### config.mk
export PLATFORM = ihp-sg13g2
export DESIGN_NAME = edge_offset_solver
export DESIGN_NICKNAME = d
export VERILOG_FILES = /design/src/rtl/edge_offset_solver.sv
export SDC_FILE = /design/constraint.sdc
export NUM_CORES = 1
export LEC_CHECK = 0
export BUFFER_PORTS_ARGS = -buffer_cell sg13g2_buf_1
export CORE_ASPECT_RATIO = 0.75
export CORE_MARGIN = 20
export CORE_UTILIZATION = 63
export CTS_BUF_LIST = sg13g2_buf_8
export CTS_CLUSTER_DIAMETER = 120
export DETAILED_ROUTE_END_ITERATION = 7
export PLACE_DENSITY = 0.84
export SKIP_LAST_GASP = 1
export SLEW_MARGIN = 20
export SYNTH_ARGS = -nofsm -noshare
export SYNTH_HDL_FRONTEND = slang
export SYNTH_SLANG_ARGS = --single-unit
### constraint.sdc
create_clock -name clk -period 3.47 [get_ports clk]
set_input_delay 0.347 -clock clk [delete_from_list [all_inputs] [get_ports clk]]
set_output_delay 0.347 -clock clk [all_outputs]
set_load 0.005 [all_outputs]
### src/rtl/edge_offset_solver.sv
// Edge offset solver: a = (2*SM - 5*(A+B)) / (2*(A-B)) in signed fixed point.
// Fixed-latency restoring divider behind valid/ready handshakes.
module edge_offset_solver #(
  parameter int SM_W   = 11,
  parameter int AB_W   = 10,
  parameter int FRAC_W = 16,
  parameter int OUT_W  = 32
) (
  input  logic                    clk,
  input  logic                    rst,
  input  logic                    in_valid,
  output logic                    in_ready,
  input  logic [SM_W-1:0]         sm,
  input  logic [AB_W-1:0]         a_in,
  input  logic [AB_W-1:0]         b_in,
  output logic                    out_valid,
  input  logic                    out_ready,
  output logic signed [OUT_W-1:0] result,
  output logic                    div_by_zero
);

  localparam int NUM_W = AB_W + 5;
  localparam int ITER  = NUM_W + FRAC_W;
  localparam int DW    = AB_W + 2;
  localparam int CW    = $clog2(ITER);
  localparam int SW    = (ITER > OUT_W ? ITER : OUT_W) + 1;

  localparam logic [CW-1:0] LAST = CW'(ITER - 1);
  localparam logic signed [SW-1:0] MAXV =
    SW'({1'b0, {(OUT_W-1){1'b1}}});
  localparam logic signed [SW-1:0] MINV = ~MAXV;

  typedef enum logic [2:0] {
    IDLE, PREP, DIV, FIX, DONE
  } state_t;

  state_t state, state_n;

  logic [SM_W-1:0] sm_q;
  logic [AB_W-1:0] a_q, b_q;
  logic [ITER-1:0] quo;
  logic [DW-1:0]   rem, dvs;
  logic [CW-1:0]   cnt;
  logic            neg, n_neg, n_zero, dz_q;

  logic [NUM_W-1:0] sum_c, n_c, n_abs;
  logic [DW-1:0]    d_c, d_abs, rem_n;
  logic [DW:0]      shf;
  logic             take;
  logic signed [SW-1:0]    qe, sq;
  logic signed [OUT_W-1:0] res_c;

  always_ff @(posedge clk) begin
    if (rst) state <= IDLE;
    else     state <= state_n;
  end

  always_comb begin
    state_n = state;
    unique case (state)
      IDLE:    if (in_valid) state_n = PREP;
      PREP:    state_n = DIV;
      DIV:     if (cnt == LAST) state_n = FIX;
      FIX:     state_n = DONE;
      DONE:    if (out_ready) state_n = IDLE;
      default: state_n = IDLE;
    endcase
  end

  assign in_ready  = (state == IDLE);
  assign out_valid = (state == DONE);

  // Operand arithmetic is done modulo 2^width; the widths rule out overflow.
  always_comb begin
    sum_c = NUM_W'(a_q) + NUM_W'(b_q);
    n_c   = (NUM_W'(sm_q) << 1) - ((sum_c << 2) + sum_c);
    d_c   = (DW'(a_q) - DW'(b_q)) << 1;
    n_abs = n_c[NUM_W-1] ? -n_c : n_c;
    d_abs = d_c[DW-1] ? -d_c : d_c;
  end

  always_comb begin
    shf   = {rem, quo[ITER-1]};
    take  = shf >= (DW+1)'(dvs);
    rem_n = take ? DW'(shf - (DW+1)'(dvs)) : shf[DW-1:0];
  end

  always_comb begin
    qe = SW'(quo);
    sq = neg ? -qe : qe;
    if (dz_q) begin
      if (n_zero)     res_c = '0;
      else if (n_neg) res_c = MINV[OUT_W-1:0];
      else            res_c = MAXV[OUT_W-1:0];
    end else if (sq > MAXV) begin
      res_c = MAXV[OUT_W-1:0];
    end else if (sq < MINV) begin
      res_c = MINV[OUT_W-1:0];
    end else begin
      res_c = sq[OUT_W-1:0];
    end
  end

  always_ff @(posedge clk) begin
    if (rst) begin
      result      <= '0;
      div_by_zero <= 1'b0;
      sm_q        <= '0;
      a_q         <= '0;
      b_q         <= '0;
      quo         <= '0;
      rem         <= '0;
      dvs         <= '0;
      cnt         <= '0;
      neg         <= 1'b0;
      n_neg       <= 1'b0;
      n_zero      <= 1'b0;
      dz_q        <= 1'b0;
    end else begin
      unique case (state)
        IDLE: if (in_valid) begin
          sm_q <= sm;
          a_q  <= a_in;
          b_q  <= b_in;
        end
        PREP: begin
          quo    <= {n_abs, FRAC_W'(0)};
          dvs    <= d_abs;
          rem    <= '0;
          cnt    <= '0;
          neg    <= n_c[NUM_W-1] ^ d_c[DW-1];
          n_neg  <= n_c[NUM_W-1];
          n_zero <= (n_c == '0);
          dz_q   <= (d_c == '0);
        end
        DIV: begin
          quo <= {quo[ITER-2:0], take};
          rem <= rem_n;
          cnt <= cnt + 1'b1;
        end
        FIX: begin
          result      <= res_c;
          div_by_zero <= dz_q;
        end
        default: ;
      endcase
    end
  end

endmodule

* After elaboration in Yosys (flattened, before gate mapping)
Cells that the tools add are included.
Widths: inputs -> output; s select.
** Cells by class
- $add $sub $neg :: 9
- Magnitude comparators :: 3
- Equality and inequality tests :: 8
- Multiplexer cells :: 16
- Bitwise logic cells :: 1
- Reduce and logical (&&, ||, !) cells :: 6
** Operators by type and width (number)
- $mux 32 :: 5
- $pmux 31 s2 :: 1
- $gt 33x32->1 const B :: 1
- $lt 33x32->1 const B :: 1
- $mux 33 :: 1
- $neg 31->33 :: 1
- $mux 12 :: 2
- $pmux 12 s2 :: 1
- $logic_not 15->1 :: 1
- $mux 15 :: 1
- $neg 15->15 :: 1
- $pmux 3 s5 :: 1
- $sub 12x14->15 :: 1
- $add 13x11->14 :: 1
- $ge 13x12->1 :: 1
- $logic_not 12->1 :: 1
- $neg 12->12 :: 1
- $sub 12x12->12 :: 1
- $add 10x10->11 :: 1
- $sub 10x10->11 :: 1
- $pmux 5 s2 :: 1
- $mux 3 :: 3
- $eq 3x2->1 const B :: 2
- $add 5x1->5 const B :: 1
- 10 further kinds :: 11
** Storage, ports and cells
- Bits in registers :: 131
- Input port bits :: 35
- Logic and storage cells :: 57

* Longest topological paths before layout
Gate-level depths: netlist (run 1).
- Depth in word-level cells :: 6
- Gate-level depth with buffers :: 24
- Mapped depth without buffers :: 15

* Worst setup path after synthesis (run 1)
OpenSTA, ideal clock, no wires.
- Kind :: reg2reg
- From :: reg a_q[0]
- To :: reg quo[18]
- Library setup time :: 0.128 ns
- Arrival time :: 2.784 ns
- Setup slack :: 0.558 ns
- Cell stages (with the launch flop) :: 24
- Buffers on the path :: 8
- Path through :: dfrbpq_1 -> buf_8 -> and2_1 -> buf_4 -> a221oi_1 -> buf_4 -> a21o_2 -> buf_8 -> a221oi_1 -> or4_1 -> buf_1 -> a21oi_1 -> a221oi_1 -> or3_1 -> buf_8 -> a221oi_1 -> buf_4 -> a221oi_1 -> a21oi_1 -> buf_4 -> mux2_1 -> a221oi_1 -> mux2_1 -> o21ai_1
** Between the ends
- Cells in the longest elaborated chain, start to end :: 6
** Ends and longest elaborated chain
- start: declaration :: RTL line 40 : logic [AB_W-1:0] a_q, b_q;
- start signal: assignment :: RTL line 123 : a_q <= a_in;
- $add 10x10->11 (*) :: RTL line 75 : sum_c = NUM_W'(a_q) + NUM_W'(b_q);
- $add 13x11->14 (*) :: RTL line 76 : n_c = (NUM_W'(sm_q) << 1) - ((sum_c << 2) + sum_c);
- $sub 12x14->15 (*) :: RTL line 76
- $neg 15->15 :: RTL line 78 : n_abs = n_c[NUM_W-1] ? -n_c : n_c;
- $mux 15 (*) :: RTL line 78
- $pmux 31 s2 (*) :: RTL line 120 : unique case (state)
- end signal: assignment :: RTL line 127 : quo <= {n_abs, FRAC_W'(0)};
- end signal: assignment :: RTL line 137 : quo <= {quo[ITER-2:0], take};
- end: declaration :: RTL line 41 : logic [ITER-1:0] quo;
Mark *: on every way between the ends. The rest lies on a longest branch, timed or not.
A chain may end at the register's enable or synchronous reset.

* Worst setup path in the final report (run 1)
- From :: reg a_q[1]
- To :: reg quo[26]
The elaborated chain is that of the path after synthesis.

==> results of run 1 <==
[power groups by stage]
stage	registers (uW)	clock network [uW]	logic, uW
after CTS	2210	1550	1400
after floorplan	2190	0	1200
after global placement	2230	0	1350
final	2220	1540	1440
after global routing	2220	1620	1580
after detailed placement	2230	0	1390
[cells by family (layout without fill, tap and decap cells)]
group	after synthesis	after routing	synth area share (%)
xor+xnor	117	117	9.51
buf+inv	160	263	7.36
other cells	1	129	0.0407
flops	129	129	35.4
compound gates	327	327	18.4
mux	25	25	2.54
simple gates	564	564	26.7
[stage by stage]
step                      instances  setup TNS, ns  cell area, sq um
after global routing           1554        -0.0457             20100
after CTS                      1543              0             20000
after detailed placement       1491              0             18900
final                          1554              0             20100
after global placement         1491              0             18900
after floorplan                1451              0             18800
[synth_stat cells]
cell type  number
nand2_2         1
buf_8           7
nor3_2          1
nand3_1        44
nand2b_1       26
a21o_1         18
nor2b_1        13
or4_1          11
o21ai_1        99
buf_4          12
a221oi_1       30
xor2_1         28
a21oi_2         1
a21o_2          1
tiehi           1
and2_1         26
nor4_1         14
dfrbpq_1      129
nand4_1        11
mux2_1         25
nand3b_1        5
a21oi_1       130
buf_2          12
or3_1           8
nor2_1        119
nand2_1       195
and3_1          8
buf_1          90
nor3_1         51
a22oi_1        48
inv_1          39
nor4_2          2
xnor2_1        89
nor2_2          2
or2_1          27
[state kept, by name, summed over array words and instances, names as in the netlist]
register and cells:
cnt 5, b_q 10, div_by_zero 1, quo 31, result 32, neg 1
state 3, n_zero 1, dvs 10, dz_q 1, a_q 10, rem 12
sm_q 11, n_neg 1
[routing by layer]
layer	global-route usage [%]	wire [microns]	part of all wire, %
Metal2	26.3	18100	51
Metal3	18.2	16300	46
Metal4	0	1060	3.0
Metal5	0	55	0.15
[how the worst max path moves through the flow]
stage | to | slack [ns] | cells after the start
6_report | quo[26] | 0.24 | 19
5_1_grt | quo[26] | -0.04 | 20
4_1_cts | quo[26] | 0.04 | 18
3_5_place_dp | quo[26] | 0.005 | 18
3_3_place_gp | quo[20] | 0.21 | 18
2_1_floorplan | quo[18] | 0.56 | 23
[layout make-up]
type	instances	area (sq um)	share of cell area [%]
multi-input cells	1033	10200	50.7
flip-flops and latches	129	6320	31.4
repair buffers	174	1290	6.43
clock buffers	49	1160	5.74
tie cells	129	936	4.65
inverters	39	212	1.05
clock inverters	1	5.44	0.0270
[timing repair]
| item | 4_1_cts | 5_1_grt |
|---|---|---|
| pin swaps | 1 | 8 |
| hold endpoints to repair | 0 | 0 |
| gates cloned | 0 | 0 |
| endpoints found under the setup margin | 2 | 16 |
| hold buffers | 0 | 0 |
| setup buffers | 2 | 11 |
[worst max-delay path, cell delays in order, from the launching register on]
cell      delay (ns)
dfrbpq_1        0.24
a22oi_1         0.22
o21ai_1         0.15
buf_8           0.12
a221oi_1        0.14
buf_2           0.13
nor3_2          0.07
o21ai_1         0.21
a21oi_1         0.13
o21ai_1         0.11
nand4_1         0.32
a221oi_1        0.25
a221oi_1        0.16
a21oi_1         0.16
buf_2           0.17
buf_1           0.16
nand2_1         0.13
nor2_1          0.10
a221oi_1        0.05
a21oi_1         0.09
==> flow_summary.toml, run 1 <==
[timing]
hold_viol_final = 0
worst_pin_slew_ns = 0.594
min_period_over_period_pct = 93.0
hold_slack_ns = 0.210
clock_skew_ns = 0.00546
fmax_mhz = 310
slew_headroom_pct = 76.3
fin_ws_ns = 0.242
setup_violations = 0
post-route-min-period_ns = 3.23
drv_fanout = 1
final_max_slew_viol_count = 0

[global_route]
antenna_found_initial = 0
grt_max_degree = 17
grt_pass1_wl_mm = 58.0
grt_pass1_vias = 9469
overflow = 0
grt_util_all_layers_pct = 10.9

[clocking]
numCtsBuffers = 49
cts.sinks = 129
tritoncts = "built"
path_clk_slew_ns = 0.02
clk_path_buf_depth = 3
cts_root_buffer = "buf_8"
clk_latency_ns = 0.30
htreeDepth = 5
post_cts_resized = 0

[place]
dp_slack_ns = 0.00452
dp_hpwl_mm = 27.7
gp_routability_congestion = 0.497
portBuffers = 69

[yosys]
syn_area_sq_um = 17900
synth.top_cells.by_area = "dfrbpq_1 (35%), nand2_1 (7.9%), xnor2_1 (7.2%), a21oi_1 (6.6%), o21ai_1 (5.0%)"
yosysSeqAreaShare_pct = 35.4
yosys.area.top_type_share_pct = 35.4
synthCells = 1323
synth.distinct_cells = 35
synth_area_per_cell_sq_um = 13.5
yosys.area.top_type = "dfrbpq_1"
synth-seq-cells = 129
yosys_warnings = 1

[floorplanning]
taps = 0
die_y_microns = 186
fp-row-count = 37
initial_utilization_pct = 65.8
die_w_microns = 234
core_area_sq_um = 27100
ioPinCount = 70
die_area_sq_um = 43500

[power_and_ir_drop]
ir_worst_vdd_mv = 4.44
p_sw_share_pct = 27.1
power_frac_comb_pct = 27.7
power_density_nw_per_um2 = 258
p_leak_uw = 0.533
p_int_uw = 3790
seqPwrFrac_pct = 42.6
p_sw_uw = 1410
clkPwrFrac_pct = 29.7
totalPowerFinal_uw = 5200

[min_path]
holdCritStartpoint = "sm[9]"
hold_path.class = "input pin to flop"
min_path_cells = 3
hold_end = "sm_q[9]"

[layout]
final_common_cell = "nand2_1"
final_cell_mix = "nand2_1 (195), buf_1 (165), a21oi_1 (130)"
diodes = 0
fin_util_pct = 74.2
syn_to_final_growth_pct = 12.8
nets = 1590
drive_gt1_share_pct = 4.25
n_fill_cell = 1311

[drt]
wl_per_cell_microns = 22.9
num_vias = 9537
viasPerCell = 6.14
postRouteAntennaNets = 0
dr.pass1.iters = 4
drtIter0Drc = 574
postRouteWirelength_mm = 35.6
drc = 0

[worst_setup_path]
reg2reg_depth = 19
criticalPathCategory = "flop to flop"
worstPathRequired_ns = 3.65
startpoint_type = "flop"
crit_arrival_ns = 3.40
critical_path.startpoint = "a_q[1]"
worstPathMaxFanout = 8
reg2reg_slack_ns = 0.24
r2r-end = "quo[26]"
end_kind = "flop"
r2r_start = "a_q[1]"

[run_status]
violations = "max-fanout violations"
status = "finished with violations"

[flow_run]
maxCapViolations = 0
No activity file was read; power rests on OpenSTA's default activity.
==> run 2, diff against run 1 <==
SETUP_SLACK_MARGIN = 0.3   (was unset)
==> run 2 against run 1 <==
- the flow still finishes with violations (max-fanout violations)
- via count rose by 1.9%
- die area unchanged
- non-clock buffer count up 29
- wire length increased by 2.0%
- critical path depth increased by 3
- count of clock-buffer cells in the layout did not move
- cell area up 1.6%
- critical path type unchanged
- critical endpoint is now quo[20]
==> flow_summary.toml, run 2 (synthesis gave the netlist of run 1 again) <==
[power_and_ir_drop]
p_sw_uw = 1440
p_sw_share_pct = 27.3
ir_worst_vdd_mv = 4.44
seqPwrFrac_pct = 42.1
power_density_nw_per_um2 = 257
power_frac_comb_pct = 28.6
clkPwrFrac_pct = 29.3
p_leak_uw = 0.521
p_int_uw = 3830

[min_path]
hold_path.class = "input pin to flop"
min_path_cells = 3

[global_route]
grt_util_all_layers_pct = 10.9
grt_max_degree = 17
grt_pass1_vias = 9512
antenna_found_initial = 0
overflow = 0
grt_pass1_wl_mm = 58.1

[timing]
hold_viol_final = 0
slew_headroom_pct = 84.9
hold_slack_ns = 0.210
rsz0062_at_grt = "yes"
post-route-min-period_ns = 3.04
fin_setup_tns_ns = 0
clock_skew_ns = 0.00645
setup_violations = 0
worst_pin_slew_ns = 0.379
final_max_slew_viol_count = 0
drv_fanout = 1
min_period_over_period_pct = 87.6
fmax_mhz = 329

[layout]
nets = 1619
final_common_cell = "nand2_1"
largest_reg_flops = 32
fin_util_pct = 75.4
drive_gt1_share_pct = 5.87
reg_top3 = "result x32, quo x31, rem x12"
final_cell_mix = "nand2_1 (194), buf_1 (187), tiehi (129)"
n_fill_cell = 1274
diodes = 0
syn_to_final_growth_pct = 14.6
largest-register = "result"

[drt]
dr.pass1.iters = 5
drtIter0Drc = 587
postRouteWirelength_mm = 36.3
postRouteAntennaNets = 0
wl_per_cell_microns = 22.9
drc = 0
viasPerCell = 6.14
num_vias = 9721

[floorplanning]
die_area_sq_um = 43500
initial_utilization_pct = 65.8
die_y_microns = 186
taps = 0
core_area_sq_um = 27100
die_w_microns = 234
fp-row-count = 37
ioPinCount = 70

[clocking]
clk_latency_ns = 0.30
path_clk_slew_ns = 0.02
cts.sinks = 129
holdBufCountCts = 0
clk_path_buf_depth = 3
htreeDepth = 5
tritoncts = "built"
cts_root_buffer = "buf_8"
numCtsBuffers = 49

[worst_setup_path]
end_kind = "flop"
worstPathRequired_ns = 3.64
reg2reg_depth = 22
criticalPathCategory = "flop to flop"
worstPathMaxFanout = 8
startpoint_type = "flop"
crit_arrival_ns = 3.21

[place]
dp_hpwl_mm = 27.7
gp_routability_congestion = 0.497
portBuffers = 69

[flow_run]
maxCapViolations = 0

[run_status]
violations = "max-fanout violations"
status = "finished with violations"
==> run 2: cell types whose count changed in the layout (fill, tap and decap cells not counted), moves of 4 or more <==
cell,before,now
a21oi_1,130,126
a21oi_2,1,5
buf_1,165,187
dfrbpq_2,0,4
dfrbpq_1,129,125
buf_2,8,13
==> run 2: layer usage <==
layer / routed length [microns] / vias up / share of wire (%) / GRT usage, %
Metal5: 21 / - / 0.058 / 0
Metal2: 18600 / 4391 / 51 / 26.5
Metal4: 1230 / 11 / 3.4 / 0
Metal1: - / 5028 / - / -
Metal3: 16500 / 291 / 45 / 18.2
==> run 2: metrics by stage <==
stage                     total power [uW]  instance area (sq um)  std cells  worst slack (ns)
after global placement                3570                  18900       1491             0.211
after floorplan                       3380                  18800       1451             0.558
after global routing                  5480                  20500       1583             0.220
after detailed placement              3620                  18900       1491           0.00452
after CTS                             5170                  20100       1554             0.331
final                                 5260                  20500       1583             0.430
==> run 2: path summary, 6_finish.rpt <==
path | start | end | slack (ns)
max reg2reg | b_q[1] | quo[20] | 0.43
max | b_q[1] | quo[20] | 0.43
min | sm[9] | sm_q[9] | 0.21
min reg2reg | div_by_zero | div_by_zero | 0.30
==> run 2: area by class of cell <==
type                    instances  area, sq um  area share, %
clock buffers                  49         1160           5.65
clock inverters                 1         5.44         0.0266
inverters                      39          212           1.04
multi-input cells            1033        10300           50.3
flip-flops and latches        129         6330           30.9
tie cells                     129          936           4.58
repair buffers                203         1530           7.47
==> run 2: power by group through the flow <==
stage | logic [uW] | clock network, uW | registers [uW]
global placement | 1350 | 0 | 2230
detailed placement | 1390 | 0 | 2230
floorplan | 1200 | 0 | 2190
global route | 1640 | 1620 | 2230
CTS | 1410 | 1550 | 2210
finish | 1510 | 1540 | 2220
==> run 2: what timing repair did <==
item	4_1_cts	5_1_grt
pin swaps	8	22
resized for setup	1	23
endpoints found under the setup margin	16	26
setup buffers	13	29
==> run 2: worst max-delay path, cell delays in order, from the launching register on <==
cell      delay, ns
dfrbpq_2       0.22
a22oi_1        0.19
o21ai_1        0.15
buf_8          0.12
a221oi_1       0.15
buf_2          0.13
buf_1          0.09
or4_1          0.11
and3_1         0.15
nand3_1        0.09
buf_4          0.11
a21oi_2        0.12
nor2_2         0.07
a221oi_1       0.20
buf_2          0.14
o21ai_1        0.11
a21oi_2        0.11
buf_4          0.15
buf_1          0.12
mux2_1         0.19
xnor2_1        0.07
nand2_1        0.07
a21oi_1        0.07
==> run 3, diff against run 2 <==
CELL_PAD_IN_SITES_DETAIL_PLACEMENT = 0   (was unset)
CELL_PAD_IN_SITES_GLOBAL_PLACEMENT = 1   (was unset)
CORE_UTILIZATION = 49   (was 63)
MAX_ROUTING_LAYER = Metal4   (was unset)
PLACE_DENSITY = unset   (was 0.84)
PLACE_DENSITY_LB_ADDON = 0.1   (was unset)
==> run 3 against run 2 <==
- the flow still finishes with violations (max-fanout violations)
- combinational power about the same
- clock skew up 0.0052 ns
- sequential power about the same
- count of clock-buffer cells in the layout unchanged
- critical endpoint is now quo[18]
- via count down 4.3%
- core utilization down 18 points
- wire length up 0.74%
- sequential share of layout area about the same
==> flow_summary.toml, run 3 (synthesis gave the netlist of run 1 again) <==
[run_status]
status = "finished with violations"
violations = "max-fanout violations"

[place]
gp_routability_congestion = 0.618
dp_hpwl_mm = 28.8
portBuffers = 69

[global_route]
grt_pass1_vias = 9526
overflow = 0
grt_max_degree = 17
grt_util_all_layers_pct = 12.5
grt_pass1_wl_mm = 58.3
antenna_found_initial = 0

[flow_run]
maxCapViolations = 0

[worst_setup_path]
cp_common_cell = "a221oi_1"
end_kind = "flop"
cp_num_buf_inv = 5
path_cells = "or2_1 > a221oi_1 > buf_2 > buf_2 > o21ai_1 > nand4_1 > buf_1 > nand2_1 > a221oi_1 > buf_2 > a221oi_1 > or3_1 > a221oi_1 > a221oi_1 > buf_2 > a21oi_2 > mux2_1 > a221oi_1 > mux2_1 > o21ai_1"
slowest_delay_ns = 0.24
worstPathMaxFanout = 8
slowest_stage = "a221oi_1"
crit_family = "compound AO/OA/AOI/OAI gates"
crit_arrival_ns = 3.19
startpoint_type = "flop"
worstPathRequired_ns = 3.64
criticalPathCategory = "flop to flop"

[power_and_ir_drop]
p_leak_uw = 1.03
p_int_uw = 3820
p_sw_share_pct = 27.2
p_sw_uw = 1430
power_frac_comb_pct = 28.2
clkPwrFrac_pct = 29.5
power_density_nw_per_um2 = 256
seqPwrFrac_pct = 42.3
ir_worst_vdd_mv = 12.2

[floorplanning]
fp-row-count = 43
ioPinCount = 70
die_y_microns = 205
initial_utilization_pct = 50.0
core_area_sq_um = 35700
taps = 0
die_w_microns = 260
die_area_sq_um = 53500

[layout]
final_cell_mix = "nand2_1 (195), buf_1 (184), tiehi (129)"
nets = 1621
drive_gt1_share_pct = 5.93
largest_reg_flops = 32
syn_to_final_growth_pct = 14.8
largest-register = "result"
final_common_cell = "nand2_1"
fin_util_pct = 57.4
reg_top3 = "result x32, quo x31, rem x12"
diodes = 0

[clocking]
clk_latency_ns = 0.31
holdBufCountCts = 0
cts.sinks = 129
htreeDepth = 5
cts_root_buffer = "buf_8"
path_clk_slew_ns = 0.03
clk_path_buf_depth = 3
numCtsBuffers = 49
tritoncts = "built"

[drt]
wl_metal3_mm = 18.1
drtIter0Drc = 427
wl_metal2_mm = 18.1
num_vias = 9304
wl_metal4_microns = 375
postRouteWirelength_mm = 36.6
dr.pass1.iters = 4
postRouteAntennaNets = 0
wl_per_cell_microns = 23.1
viasPerCell = 5.87
drc = 0

[timing]
min_period_over_period_pct = 87.0
fmax_mhz = 331
rsz0062_at_grt = "no"
slew_headroom_pct = 83.6
clock_skew_ns = 0.0117
hold_viol_final = 0
fin_setup_tns_ns = 0
final_max_slew_viol_count = 0
drv_fanout = 1
setup_violations = 0
worst_pin_slew_ns = 0.411
post-route-min-period_ns = 3.02

[min_path]
hold_path.class = "input pin to flop"
run 3: cell types whose count changed in the layout (fill, tap and decap cells not counted), moves of 2 or more:
cell,before,now
a21oi_1,126,128
a21oi_2,5,3
buf_1,187,184
buf_2,13,17
nor2_1,116,118
nor2_2,5,3
nor4_1,11,9
nor4_2,5,7
run 3: worst paths after layout:
path | start | end | slack [ns] | cells after the start
min reg2reg | state[0] | state[0] | 0.29 | 1
max | b_q[1] | quo[18] | 0.45 | 20
max reg2reg | b_q[1] | quo[18] | 0.45 | 20
min | b_in[5] | b_q[5] | 0.21 | 3
run 3: cell type report:
class                   instances  area, sq um
tie cells                     129          936
clock buffers                  49         1160
flip-flops and latches        129         6330
clock inverters                 1         5.44
inverters                      39          212
fillers                      2083        15200
repair buffers                205         1570
multi-input cells            1033        10300
run 3: metrics by stage:
step | cell area [sq um] | hold slack (ns) | total power, uW | setup WS [ns] | cells
after CTS | 20100 | 0.175 | 5210 | 0.324 | 1553
final | 20500 | 0.206 | 5250 | 0.451 | 1585
after global routing | 20500 | 0.166 | 5520 | 0.282 | 1585
after detailed placement | 18900 | 0.283 | 3640 | 0.103 | 1495
after global placement | 18900 | 0.277 | 3620 | 0.219 | 1495
after floorplan | 18800 | 0.263 | 3380 | 0.558 | 1451
run 3: power by group through the flow:
stage | Combinational [uW] | Clock [uW] | Sequential (uW)
after floorplan | 1200 | 0 | 2190
after global placement | 1390 | 0 | 2230
after detailed placement | 1400 | 0 | 2230
after CTS | 1420 | 1580 | 2220
after global routing | 1640 | 1650 | 2230
final | 1480 | 1550 | 2220
run 3: worst register-to-register path: cells and delay by family (launching register included):
| family | cells | stage delay, ns |
|---|---|---|
| AO/OA/AOI/OAI | 9 | 1.18 |
| buffers and inverters | 5 | 0.59 |
| multiplexers | 2 | 0.40 |
| AND/OR/NAND/NOR | 4 | 0.50 |
| flip-flops | 1 | 0.21 |
run 3: routing by layer:
metal | global-route usage (%) | vias to the layer above | share of wire (%)
Metal1 | - | 5020 | -
Metal2 | 19.8 | 4184 | 49
Metal3 | 16.4 | 100 | 50
Metal4 | 0 | 0 | 1.0
Metal5 | - | - | 0
run 3: repair_timing:
item	4_1_cts	5_1_grt
setup endpoints to repair	15	19
resized for setup	1	19
setup buffers	8	32
pin swaps	7	30
